### src/rtl/sys_cmd_master.sv
// Host-side command initiator: serialises one command into a UART frame, then
// gathers the response bytes (with a per-byte timeout) into one 16-bit response.
`timescale 1ns/1ps
module sys_cmd_master #(
    parameter int DATA_WIDTH = 8,
    parameter int TIMEOUT    = 4096
) (
    input  logic                      CLK,
    input  logic                      RST,
    input  logic                      CMD_Valid,
    output logic                      CMD_Ready,
    input  logic [1:0]                CMD_Type,
    input  logic [3:0]                CMD_Addr,
    input  logic [7:0]                CMD_Data,
    input  logic [7:0]                CMD_OpA,
    input  logic [7:0]                CMD_OpB,
    input  logic [3:0]                CMD_Func,
    output logic [DATA_WIDTH-1:0]     TX_P_Data,
    output logic                      TX_Data_Valid,
    input  logic                      TX_Busy,
    input  logic [DATA_WIDTH-1:0]     RX_P_Data,
    input  logic                      RX_Data_Valid,
    output logic [2*DATA_WIDTH-1:0]   RSP_Data,
    output logic                      RSP_Valid,
    output logic                      RSP_Timeout
);

    localparam int TW = $clog2(TIMEOUT + 1);

    typedef enum logic [2:0] {
        ST_IDLE = 3'd0,
        ST_SEND = 3'd1,
        ST_RSP  = 3'd2,
        ST_DONE = 3'd3
    } state_t;

    state_t                  state_reg, state_next;
    logic [DATA_WIDTH-1:0]   frame_reg [4];
    logic [DATA_WIDTH-1:0]   frame_next [4];
    logic [1:0]              idx_reg, idx_next;
    logic [1:0]              last_idx_reg, last_idx_next;
    logic [1:0]              rsp_need_reg, rsp_need_next;
    logic [1:0]              rsp_cnt_reg, rsp_cnt_next;
    logic [DATA_WIDTH-1:0]   rsp_b_reg [2];
    logic [DATA_WIDTH-1:0]   rsp_b_next [2];
    logic [TW-1:0]           timer_reg, timer_next;
    logic                    tx_pending_reg, tx_pending_next;
    logic                    busy_seen_reg, busy_seen_next;
    logic                    cmd_ready_reg, cmd_ready_next;
    logic [DATA_WIDTH-1:0]   tx_data_reg, tx_data_next;
    logic                    tx_valid_reg, tx_valid_next;
    logic [2*DATA_WIDTH-1:0] rsp_data_reg, rsp_data_next;
    logic                    rsp_valid_reg, rsp_valid_next;
    logic                    rsp_timeout_reg, rsp_timeout_next;

    always_ff @(posedge CLK or negedge RST) begin
        if (!RST) begin
            state_reg       <= ST_IDLE;
            frame_reg       <= '{default: '0};
            idx_reg         <= '0;
            last_idx_reg    <= '0;
            rsp_need_reg    <= '0;
            rsp_cnt_reg     <= '0;
            rsp_b_reg       <= '{default: '0};
            timer_reg       <= '0;
            tx_pending_reg  <= 1'b0;
            busy_seen_reg   <= 1'b0;
            cmd_ready_reg   <= 1'b0;
            tx_data_reg     <= '1;
            tx_valid_reg    <= 1'b0;
            rsp_data_reg    <= '0;
            rsp_valid_reg   <= 1'b0;
            rsp_timeout_reg <= 1'b0;
        end else begin
            state_reg       <= state_next;
            frame_reg       <= frame_next;
            idx_reg         <= idx_next;
            last_idx_reg    <= last_idx_next;
            rsp_need_reg    <= rsp_need_next;
            rsp_cnt_reg     <= rsp_cnt_next;
            rsp_b_reg       <= rsp_b_next;
            timer_reg       <= timer_next;
            tx_pending_reg  <= tx_pending_next;
            busy_seen_reg   <= busy_seen_next;
            cmd_ready_reg   <= cmd_ready_next;
            tx_data_reg     <= tx_data_next;
            tx_valid_reg    <= tx_valid_next;
            rsp_data_reg    <= rsp_data_next;
            rsp_valid_reg   <= rsp_valid_next;
            rsp_timeout_reg <= rsp_timeout_next;
        end
    end

    always_comb begin
        state_next       = state_reg;
        frame_next       = frame_reg;
        idx_next         = idx_reg;
        last_idx_next    = last_idx_reg;
        rsp_need_next    = rsp_need_reg;
        rsp_cnt_next     = rsp_cnt_reg;
        rsp_b_next       = rsp_b_reg;
        timer_next       = timer_reg;
        tx_pending_next  = tx_pending_reg;
        busy_seen_next   = busy_seen_reg;
        cmd_ready_next   = 1'b0;
        tx_data_next     = '1;
        tx_valid_next    = 1'b0;
        rsp_data_next    = rsp_data_reg;
        rsp_valid_next   = 1'b0;
        rsp_timeout_next = 1'b0;

        // A byte is only known to be taken once TX has gone busy and come back idle.
        if (tx_pending_reg) begin
            if (TX_Busy) begin
                busy_seen_next = 1'b1;
            end else if (busy_seen_reg) begin
                tx_pending_next = 1'b0;
                busy_seen_next  = 1'b0;
            end
        end

        case (state_reg)
            ST_IDLE: begin
                cmd_ready_next = 1'b1;
                if (CMD_Valid && cmd_ready_reg) begin
                    cmd_ready_next = 1'b0;
                    state_next     = ST_SEND;
                    idx_next       = '0;
                    frame_next     = '{default: '0};
                    case (CMD_Type)
                        2'b00: begin
                            frame_next[0] = DATA_WIDTH'(8'hAA);
                            frame_next[1] = DATA_WIDTH'(CMD_Addr);
                            frame_next[2] = DATA_WIDTH'(CMD_Data);
                            last_idx_next = 2'd2;
                            rsp_need_next = 2'd0;
                        end
                        2'b01: begin
                            frame_next[0] = DATA_WIDTH'(8'hBB);
                            frame_next[1] = DATA_WIDTH'(CMD_Addr);
                            last_idx_next = 2'd1;
                            rsp_need_next = 2'd1;
                        end
                        2'b10: begin
                            frame_next[0] = DATA_WIDTH'(8'hCC);
                            frame_next[1] = DATA_WIDTH'(CMD_OpA);
                            frame_next[2] = DATA_WIDTH'(CMD_OpB);
                            frame_next[3] = DATA_WIDTH'(CMD_Func);
                            last_idx_next = 2'd3;
                            rsp_need_next = 2'd2;
                        end
                        default: begin
                            frame_next[0] = DATA_WIDTH'(8'hDD);
                            frame_next[1] = DATA_WIDTH'(CMD_Func);
                            last_idx_next = 2'd1;
                            rsp_need_next = 2'd2;
                        end
                    endcase
                end
            end

            ST_SEND: begin
                if (!TX_Busy && !tx_pending_reg) begin
                    tx_valid_next   = 1'b1;
                    tx_data_next    = frame_reg[idx_reg];
                    tx_pending_next = 1'b1;
                    busy_seen_next  = 1'b0;
                    if (idx_reg == last_idx_reg) begin
                        if (rsp_need_reg == 2'd0) begin
                            state_next     = ST_DONE;
                            rsp_valid_next = 1'b1;
                            rsp_data_next  = '0;
                        end else begin
                            state_next   = ST_RSP;
                            timer_next   = TW'(TIMEOUT);
                            rsp_cnt_next = '0;
                            rsp_b_next   = '{default: '0};
                        end
                    end else begin
                        idx_next = idx_reg + 2'd1;
                    end
                end
            end

            ST_RSP: begin
                // A byte in the final counter cycle takes priority over the timeout.
                if (RX_Data_Valid) begin
                    rsp_b_next[rsp_cnt_reg[0]] = RX_P_Data;
                    rsp_cnt_next = rsp_cnt_reg + 2'd1;
                    timer_next   = TW'(TIMEOUT);
                    if (rsp_cnt_reg + 2'd1 == rsp_need_reg) begin
                        state_next     = ST_DONE;
                        rsp_valid_next = 1'b1;
                        rsp_data_next  = {rsp_b_next[1], rsp_b_next[0]};
                    end
                end else if (timer_reg <= TW'(1)) begin
                    state_next       = ST_DONE;
                    rsp_valid_next   = 1'b1;
                    rsp_timeout_next = 1'b1;
                    rsp_data_next    = {rsp_b_reg[1], rsp_b_reg[0]};
                end else begin
                    timer_next = timer_reg - TW'(1);
                end
            end

            ST_DONE: begin
                state_next     = ST_IDLE;
                cmd_ready_next = 1'b1;
            end

            default: begin
                state_next      = ST_IDLE;
                tx_pending_next = 1'b0;
                busy_seen_next  = 1'b0;
                rsp_data_next   = '0;
            end
        endcase
    end

    assign CMD_Ready     = cmd_ready_reg;
    assign TX_P_Data     = tx_data_reg;
    assign TX_Data_Valid = tx_valid_reg;
    assign RSP_Data      = rsp_data_reg;
    assign RSP_Valid     = rsp_valid_reg;
    assign RSP_Timeout   = rsp_timeout_reg;

endmodule

### config.mk
export PLATFORM = ihp-sg13g2
export DESIGN_NAME = sys_cmd_master
export DESIGN_NICKNAME = d
export VERILOG_FILES = /design/src/rtl/sys_cmd_master.sv
export SDC_FILE = /design/constraint.sdc
export NUM_CORES = 1
export LEC_CHECK = 0
export BUFFER_PORTS_ARGS = -buffer_cell sg13g2_buf_2
export CORE_MARGIN = 20
export CORE_UTILIZATION = 46
export DETAILED_ROUTE_END_ITERATION = 8
export PLACE_DENSITY = 0.71
export SYNTH_ARGS = -nofsm -noshare
export SYNTH_HDL_FRONTEND = slang
export SYNTH_SLANG_ARGS = --single-unit
### constraint.sdc
create_clock -name CLK -period 1.3 [get_ports CLK]
set_clock_uncertainty 0.05 [all_clocks]
set_input_delay 0.325 -clock CLK [delete_from_list [all_inputs] [get_ports CLK]]
set_output_delay 0.325 -clock CLK [all_outputs]
set_load 0.02 [all_outputs]
# Word level (Yosys, flattened, before mapping)
# Cells that the tools add are included.
# word_totals
ff_bits,102
latch_bits,0
ram_bits,0
rom_bits,0
inputBits,47
output_inout_bits,28
n_memories,0
# op_classes
add_sub_neg,3
mul,0
div,0
order_cmp,4
eq_ne,17
shift,0
mux,70
bitwise_logic,3
reduce_logical,18
# op_table
operator,count
$mux 16,10
$mux 13,5
$pmux 16 s3,1
$pmux 15 s3,1
$mux 8,5
$pmux 16 s2,1
$pmux 13 s2,1
$mux 1,19
$mux 3,6
$bmux 8 s2,1
$bwmux 16,1
$pmux 2 s2,4
$pmux 8 s2,1
$reduce_and 5->1,3
$mux 2,7
$ne 2x2->1 const B,7
$le 13x1->1 const B,1
$sub 13x1->13 const B,1
$ne 3x3->1 const B,3
$pmux 3 s3,1
$demux 8 s1,1
$pmux 1 s2,4
$eq 3x2->1 const B,2
$reduce_and 6->1,1
21 further kinds,28

# Longest topological paths before layout
# Gate-level depths: netlist (run 1).
# depth
word_depth,9
ltp_mapped,9
depth_no_buf,5

# Worst setup path before layout (run 1)
# OpenSTA, ideal clock, no wires.
# synth_timing
path_kind,register to register
start,register timer_reg[1]
end,"register rsp_data_reg[10], in the netlist RSP_Data[10]"
setup_time_ns,0.119
t_arrival_ns,1.208
required_ns,1.131
setup_slack_ns,-0.077
path_stages_with_launch,10
n_path_buf,4
period_less_slack_ns,1.377
path_cell_list,dfrbpq_1 -> buf_8 -> nor4_2 -> nand4_1 -> buf_4 -> mux2_2 -> a21o_1 -> buf_8 -> buf_16 -> mux2_1
# synth_via
elab_chain_cells,3
# synth_rtl
item,line_no,text
from (decl),46,"logic [TW-1:0] timer_reg, timer_next;"
from (signal assigned),82,timer_reg <= timer_next;
$le 13x1->1,196,end else if (timer_reg <= TW'(1)) begin
$ne 3x3->1 (no source line),n/a,
$reduce_and 6->1 (no source line),n/a,
to (signal assigned),88,rsp_data_reg <= rsp_data_next;
to (decl),52,"logic [2*DATA_WIDTH-1:0] rsp_data_reg, rsp_data_next;"
# No other way between the ends.
# A chain may end at the register's enable or synchronous reset.

# Worst setup path after layout (run 1)
# layout_timing
start,register timer_reg[1]
end,"register rsp_data_reg[2], in the netlist RSP_Data[2]"
# Same word-level chain as after synthesis.

==> run metrics, run 1 <==
first-pass GRT wire length=24.2 mm; post-route ant nets=0; drt drc=0; Worst-path clk slew=40 ps; top cells by area, synth=dfrbpq_1, mux2_1, a21o_1; PD cells=1020 nW/um2; Routed WL=roughly 15 mm; Metal4 usage=0.000441; gr usage total=0.0684; Tcrit/Tclk final=0.986; vias per inst=a little under 6; # diodes=0; CP max stage cell=dfrbpq_2; Final Slew Violations=0; Layout fillers=around 930; GP Congestion=slightly below 0.5; Critical Path Max Stage Delay=around 190 ps; WP buf/inv=1; 1st-iter DRT viols=roughly 160; routed wire length per instance=around 25 um; Net Count, Synth=506; DIE WIDTH=roughly 170 um; CP Launch Type=register; max reg flops=24; fin nets=651; Clock Latency Late Sink=around 340 ps; VDD IR max=about 0.018 V; CTS tree=built; Slew HR=0.863; CP Cell Sequence=nor4_2 -> nand4_1 -> mux2_2 -> a21o_2 -> buf_8 -> mux2_2; status=complete, but fails checks; post-synth top area cell=dfrbpq_1; Mapped Cells=about 460; final hold viol count=0; Synth top cells by count=dfrbpq_1, nand2_1, and2_1, o21ai_1, a21oi_1; Critical Path Most Common Cell=mux2_2; Tmin final=about 1300 ps; DR vias=around 3,600; Metal3 usage=0.105; Fmax achieved=between 0.7 and 0.8 GHz; Worst setup EP type=register; share of cells above drive strength 1=0.229; number of global-route vias before repair=3,835; Yosys top cell area share=0.538; RSZ-0062 raised after global routing=true; die height=roughly 170 um; crit path max fanout=8; Die ar.=a little over 30,000 um2; failing checks=fanout limit; Slew @ Worst Pin=~340 ps; Metal2 track demand over resource=0.176; register area share after synthesis=0.538; Clock Path Buffers=2; Min-Delay Path Class=input port to register; total CTS buffers=17; Post-DP HPWL=~12 mm; CP required=around 1500 ps; Sink Count=92; # IOs=75; # setup viols final=0; Root Buffer=buf_4; 1st-pass router iterations=4; WP data arrival=roughly 1500 ps; top-count cell post-synth=dfrbpq_1; Port Buffers=74; initial antenna violation count=0; Most Used Layer, Global Route=Metal2; Setup CP Type=register to register; yosys warns=1; Post-Layout Cell Count=606; pins over their fanout limit=1; synthesized area per cell=about 18 um2; Starting Density=0.485; row cnt=34; Layout area overhead=17.7%; H-tree depth=4; MaxCap Viol Count=0; Setup TNS=0 ps; Placed Cells=~580; grt total ovfl=0; Main synth FF type=dfrbpq_1; critical path's top delay family=multiplexers; # Taps=0; Post-Syn Area=8380 um2; register bit total from synthesis=between 90 and 100; Yosys cell types=35; Core Area=roughly 17,000 um2; leakage power=about 520 nW; largest net degree at the start of global routing=17
-- cells in the final DEF, fill, tap and decap left out, types with 25 or more instances in the layout --
| master | count |
|---|---|
| buf_2 | 88 |
| o21ai_1 | 35 |
| dfrbpq_1 | 88 |
| a21oi_1 | 34 |
| a21o_1 | 32 |
| mux2_1 | 25 |
| buf_1 | 62 |
| inv_1 | 25 |
| and2_1 | 34 |
| nand2_1 | 46 |
-- worst min-delay path, cell delays in order --
cell	delay, ps
buf_2	60
nand2_1	30
o21ai_1	50
-- power breakdown --
| group | switching, mW | total [mW] | internal (mW) |
|---|---|---|---|
| clock | 0.669 | 1.61 | 0.937 |
| sequential | 0.379 | 5.65 | 5.27 |
| combinational | 1.41 | 2.83 | 1.42 |
| total | 2.46 | 10.1 | 7.63 |
-- metal layers --
layer	up-vias	wire length, um
Metal5	-	0
Metal4	0	216
Metal3	46	6390
Metal2	1622	8410
Metal1	1944	-
-- worst paths after layout --
kind	start	end	slack (ps)	cells after the start
max	timer_reg[1]	RSP_Data[2]	20	6
min	CMD_OpA[4]	frame_reg[20]	110	3
max reg2reg	timer_reg[1]	RSP_Data[2]	20	6
min reg2reg	frame_reg[2]	frame_reg[2]	240	2
max in group asynchronous	RST	TX_Data_Valid	660	3
min in group asynchronous	RST	last_idx_reg[1]	180	1
-- layout make-up --
cell class,count,area (um2),area share
clock buffers,17,392,0.0397
clock inverters,4,21.8,0.00221
inverters,21,114,0.0116
multi-input cells,315,3440,0.349
flip-flops and latches,92,4510,0.458
repair buffers,157,1380,0.140
-- kinds of logic (layout without fill, tap and decap cells) --
logic type / after synthesis / in the layout / share of synthesized area
xor+xnor: 3 / 3 / 0.00520
mux: 38 / 38 / 0.0937
flops: 92 / 92 / 0.538
compound gates: 110 / 110 / 0.137
buf+inv: 52 / 199 / 0.0526
simple gates: 164 / 164 / 0.173
-- metrics by stage --
step / instance area [um2] / hold WS [ps] / power (mW) / util / setup slack (ps)
2_1_floorplan: 8380 / 212 / 7.64 / - / -4.52
3_3_place_gp: 9400 / 225 / 8.37 / 0.544 / -80.4
3_5_place_dp: 9400 / 229 / 8.48 / 0.544 / -98.3
4_1_cts: 9830 / 89.3 / 10.1 / 0.569 / 0.0534
5_1_grt: 9860 / 87.4 / 10.6 / 0.571 / -19.0
6_report: 9860 / 107 / 10.1 / 0.571 / 17.6
-- repair_timing --
action | 4_1_cts | 5_1_grt
setup endpoints to repair | 8 | 27
hold buffers | 0 | 0
resized for setup | 3 | 6
setup buffers | 0 | 2
pin swaps | 1 | 1
No activity file was read; power rests on OpenSTA's default activity.
==> run 2: changes to the inputs <==
--- a/config.mk
+++ b/config.mk
@@ -6,8 +6,9 @@
 export NUM_CORES = 1
 export LEC_CHECK = 0
 export BUFFER_PORTS_ARGS = -buffer_cell sg13g2_buf_2
-export CORE_MARGIN = 20
+export CORE_MARGIN = 25
 export CORE_UTILIZATION = 46
+export CTS_CLUSTER_SIZE = 5
 export DETAILED_ROUTE_END_ITERATION = 8
 export PLACE_DENSITY = 0.71
 export SYNTH_ARGS = -nofsm -noshare
==> run metrics, run 2 (same netlist as run 1, synthesis figures left out) <==
Clock Latency Late Sink=340 ps (about the same); gr usage total=0.0635 (was 0.0684); # IOs=75 (unchanged); most common cell after layout, fill and taps aside=dfrbpq_1; Layout area overhead=18.8% (was 17.7%); Setup TNS=0 ps (unchanged); Worst-path clk slew=40 ps (about the same); Placed Instance Area=9410 um2 (was 9400 um2); Die ar.=34,200 um2 (was 30,600 um2); Tcrit/Tclk final=0.985 (was 0.986); most frequent cells in the layout=dfrbpq_1, buf_2, buf_1 (unchanged); die height=185 um (was 175 um); leakage power=545 nW (was 519 nW); # setup viols final=0 (unchanged); Port Buffers=74 (unchanged); H-tree depth=4 (unchanged); CP max stage cell=dfrbpq_2 (unchanged); RSZ-0062 raised after global routing=true (unchanged); PD cells=1030 nW/um2 (was 1020 nW/um2); Critical Path Most Common Cell=mux2_2 (unchanged); row cnt=35 (was 34); Layout fillers=969 (was 929); reg2reg start=timer_reg[2] (was timer_reg[1]); Core Area=17,800 um2 (was 17,300 um2); initial antenna violation count=0 (unchanged); DIE WIDTH=185 um (was 175 um); CP required=1470 ps (about the same); multi-input combinational cell area=3440 um2 (about the same); Final Slew Violations=0 (unchanged); number of global-route vias before repair=3,889 (was 3,835); max reg flops=24 (unchanged); final worst slack=19.9 ps (was 17.6 ps); CP Cell Sequence=nor4_2 -> nand4_1 -> mux2_2 -> a21o_2 -> buf_8 -> mux2_2 (unchanged); Setup CP Type=register to register (unchanged); # Taps=0 (unchanged); share of cells above drive strength 1=0.216 (was 0.229); pre-CTS WS=-107 ps (was -98.3 ps); Routed WL=15.6 mm (was 15.0 mm); WP data arrival=1450 ps (about the same); Critical Path Max Stage Delay=190 ps (about the same); 1st-iter DRT viols=245 (was 164); largest net degree at the start of global routing=17 (unchanged); Hold WS=107 ps (about the same); R2R setup slack=20 ps (about the same); Min-Delay Path Class=input port to register (unchanged); Sink Count=92 (unchanged); VDD IR max=0.0193 V (was 0.0176 V); final hold viol count=0 (unchanged); RR Endpoint=RSP_Data[0] (was RSP_Data[2]); design area=9960 um2 (was 9860 um2); Root Buffer=buf_4 (unchanged); Tmin final=1280 ps (about the same); vias per inst=5.89 (was 5.96); CTS tree=built (unchanged); failing checks=fanout limit (unchanged); # diodes=0 (unchanged); Fmax achieved=0.781 GHz (was 0.780 GHz); total CTS buffers=17 (unchanged); Starting Density=0.471 (was 0.485); GP Congestion=0.495 (was 0.498); routed wire length per instance=25.2 um (was 24.8 um); post-route ant nets=0 (unchanged); Slew HR=0.883 (was 0.863); crit path max fanout=8 (unchanged); grt total ovfl=0 (unchanged); end point of the critical path=RSP_Data[0] (was RSP_Data[2]); MaxCap Viol Count=0 (unchanged); final core occ=0.560 (was 0.571); Post-DP HPWL=12.4 mm (was 12.1 mm); first-pass GRT wire length=25.0 mm (was 24.2 mm); status=complete, but fails checks (unchanged); Worst setup EP type=register (unchanged); Slew @ Worst Pin=294 ps (was 342 ps); 1st-pass router iterations=4 (unchanged); Storage cell area=4510 um2 (unchanged); Worst R2R Path Depth=6 (unchanged); Clock Path Buffers=2 (unchanged); DR vias=3,650 (was 3,612); fin nets=654 (was 651); Placed Cells=585 (was 583); CP Launch Type=register (unchanged); drt drc=0 (unchanged); Post-Layout Cell Count=620 (was 606); pins over their fanout limit=1 (unchanged); total power=10.2 mW (was 10.1 mW); crit path from=timer_reg[2] (was timer_reg[1])
==> run 2: changes by cell type in the layout (fill, tap and decap cells not counted) <==
cell / change
buf_1: +18
buf_2: -3
buf_4: -2
buf_8: +1
nor2b_1: +1
nor2b_2: -1
==> run 2: final cells by class <==
class                      instances  share of cell area
clock inverter                     4             0.00219
multi-input combinational        315               0.345
inverter                          21              0.0115
sequential                        92               0.453
clock buffer                      28              0.0474
timing repair buffer             160               0.140
==> run 2: layer usage <==
metal / GRT usage / wire [um] / part of all wire
Metal2: 0.166 / 8890 / 0.57
Metal3: 0.0958 / 6460 / 0.41
Metal4: 0.000528 / 233 / 0.015
Metal5: 0 / 24 / 0.0015
==> run 2: worst min-delay path by stage <==
| stage | from | endpoint | cells past startpoint |
|---|---|---|---|
| 6_report | CMD_OpA[4] | frame_reg[20] | 3 |
| 5_1_grt | CMD_OpA[4] | frame_reg[20] | 3 |
| 4_1_cts | CMD_OpA[4] | frame_reg[20] | 3 |
| 3_5_place_dp | frame_reg[23] | frame_reg[23] | 2 |
| 3_3_place_gp | frame_reg[23] | frame_reg[23] | 2 |
| 2_1_floorplan | frame_reg[0] | frame_reg[0] | 2 |
==> run 2: power by group <==
group          total [mW]  internal, mW  switching (mW)
Sequential           5.66          5.27           0.390
Clock                1.74          1.03           0.706
Combinational        2.85          1.44            1.41
==> run 2: what timing repair did <==
action                                 4_1_cts  5_1_grt
gates resized for setup                      3        5
gates cloned                                 0        0
setup buffers                                0        3
pin swaps                                    1        3
setup endpoints to repair                   13       39
hold buffers                                 0        0
endpoints found under the hold margin        0        0
==> run 2: worst max-delay path, delay by kind of cell (launching register included) <==
| family | cells | cell delay [ps] |
|---|---|---|
| AND/OR/NAND/NOR | 2 | 330 |
| flip-flops | 1 | 190 |
| AO/OA/AOI/OAI | 1 | 170 |
| buffers and inverters | 1 | 100 |
| multiplexers | 2 | 320 |
==> run 3: changes to the inputs <==
--- a/config.mk
+++ b/config.mk
@@ -10,7 +10,8 @@
 export CORE_UTILIZATION = 46
 export CTS_CLUSTER_SIZE = 5
 export DETAILED_ROUTE_END_ITERATION = 8
-export PLACE_DENSITY = 0.71
+export HOLD_SLACK_MARGIN = 0.06
+export PLACE_DENSITY_LB_ADDON = 0.08
 export SYNTH_ARGS = -nofsm -noshare
 export SYNTH_HDL_FRONTEND = slang
 export SYNTH_SLANG_ARGS = --single-unit
==> run metrics, run 3 (same netlist as run 1, synthesis figures left out) <==
post-route ant nets=0 (unchanged); most frequent cells in the layout=buf_1, dfrbpq_1, buf_2 (was dfrbpq_1, buf_2, buf_1); Port Buffers=74 (unchanged); Core Area=17,800 um2 (unchanged); fin nets=668 (was 654); max reg flops=24 (unchanged); Clock Latency Late Sink=330 ps (was 340 ps); initial antenna violation count=0 (unchanged); Clock Path Buffers=2 (unchanged); routed wire length per instance=25.0 um (was 25.2 um); crit path from=timer_reg[2] (unchanged); RSZ-0062 raised after global routing=true (unchanged); PD cells=1010 nW/um2 (was 1030 nW/um2); WP data arrival=1490 ps (was 1450 ps); leakage power=537 nW (was 545 nW); Post-DP HPWL=12.5 mm (was 12.4 mm); # setup viols final=11 (was 0); Layout area overhead=20.3% (was 18.8%); largest net degree at the start of global routing=17 (unchanged); reg2reg start=timer_reg[2] (unchanged); pins over their fanout limit=1 (unchanged); CP Launch Type=register (unchanged); Setup TNS=-104 ps (was 0 ps); Routed WL=15.8 mm (was 15.6 mm); VDD IR max=0.00778 V (was 0.0193 V); DR vias=3,636 (was 3,650); final core occ=0.567 (was 0.560); Placed Cells=598 (was 585); share of cells above drive strength 1=0.215 (was 0.216); DIE WIDTH=185 um (unchanged); CTS tree=built (unchanged); GP Congestion=0.496 (was 0.495); grt total ovfl=0 (unchanged); most common cell after layout, fill and taps aside=buf_1 (was dfrbpq_1); # IOs=75 (unchanged); Fmax achieved=0.754 GHz (was 0.781 GHz); Final Slew Violations=0 (unchanged); drt drc=0 (unchanged); 1st-iter DRT viols=148 (was 245); Starting Density=0.471 (unchanged); Sink Count=92 (unchanged); Tcrit/Tclk final=1.02 (was 0.985); Min-Delay Path Class=input port to register (unchanged); CP required=1460 ps (was 1470 ps); Slew @ Worst Pin=290 ps (was 294 ps); Tmin final=1330 ps (was 1280 ps); Slew HR=0.884 (was 0.883); MaxCap Viol Count=0 (unchanged); design area=10,100 um2 (was 9960 um2); hold_sp=CMD_OpA[4] (unchanged); Placed Instance Area=9530 um2 (was 9410 um2); # Taps=0 (unchanged); failing checks=fanout limit, setup timing (was fanout limit); status=complete, but fails checks (unchanged); die height=185 um (unchanged); number of global-route vias before repair=3,991 (was 3,889); Setup CP Type=register to register (unchanged); 1st-pass router iterations=5 (was 4); # diodes=0 (unchanged); Worst setup EP type=register (unchanged); gr usage total=0.0650 (was 0.0635); row cnt=35 (unchanged); final hold viol count=0 (unchanged); final worst slack=-25.5 ps (was 19.9 ps); H-tree depth=4 (unchanged); Root Buffer=buf_4 (unchanged); first-pass GRT wire length=25.5 mm (was 25.0 mm); Die ar.=34,200 um2 (unchanged); total CTS buffers=17 (unchanged); Post-Layout Cell Count=634 (was 620); Worst-path clk slew=40 ps (about the same); crit path max fanout=8 (unchanged); vias per inst=5.74 (was 5.89); Layout fillers=982 (was 969)
run 3: final timing paths:
kind | to | slack, ps | cells after the start
min | frame_reg[20] | 110 | 3
max | RSP_Data[14] | -30 | 7
min in group asynchronous | RSP_Valid | 150 | 1
min reg2reg | frame_reg[3] | 240 | 2
max reg2reg | RSP_Data[14] | -30 | 7
max in group asynchronous | frame_reg[22] | 660 | 3
run 3: per-stage QoR:
step / hold slack (ps) / setup slack, ps / power, mW
3_3_place_gp: 224 / -127 / 8.40
6_report: 112 / -25.5 / 10.2
2_1_floorplan: 212 / -4.52 / 7.64
3_5_place_dp: 228 / -134 / 8.45
4_1_cts: 94.4 / -32.7 / 10.3
5_1_grt: 90.0 / -104 / 10.8
run 3: cell type report:
cell class | instances | area [um2] | area share
timing repair buffer | 174 | 1520 | 0.151
inverter | 21 | 114 | 0.0113
clock buffer | 28 | 472 | 0.0468
sequential | 92 | 4510 | 0.447
clock inverter | 4 | 21.8 | 0.00216
multi-input combinational | 315 | 3440 | 0.341
run 3: metal layers:
| metal | wire, um | vias up | GRT usage |
|---|---|---|---|
| Metal1 | - | 1992 | - |
| Metal2 | 8650 | 1601 | 0.164 |
| Metal3 | 6940 | 43 | 0.103 |
| Metal4 | 257 | 0 | 0 |
| Metal5 | 0 | - | 0 |
run 3: report_power, final:
part / total [mW] / switching (mW) / internal (mW)
sequential: 5.61 / 0.357 / 5.25
combinational: 2.85 / 1.40 / 1.45
clock: 1.77 / 0.736 / 1.03
total: 10.2 / 2.50 / 7.73
run 3: critical path, stage by stage (launching register included):
cell	delay, ps
dfrbpq_2	190
nor4_2	160
nand4_1	120
buf_2	110
mux2_2	130
a21o_2	190
buf_8	110
mux2_1	150
run 3: timing repair:
item	CTS	global route
setup buffers	4	0
endpoints found under the setup margin	19	44
hold buffers	0	0
resized for setup	5	3
pin swaps	1	1
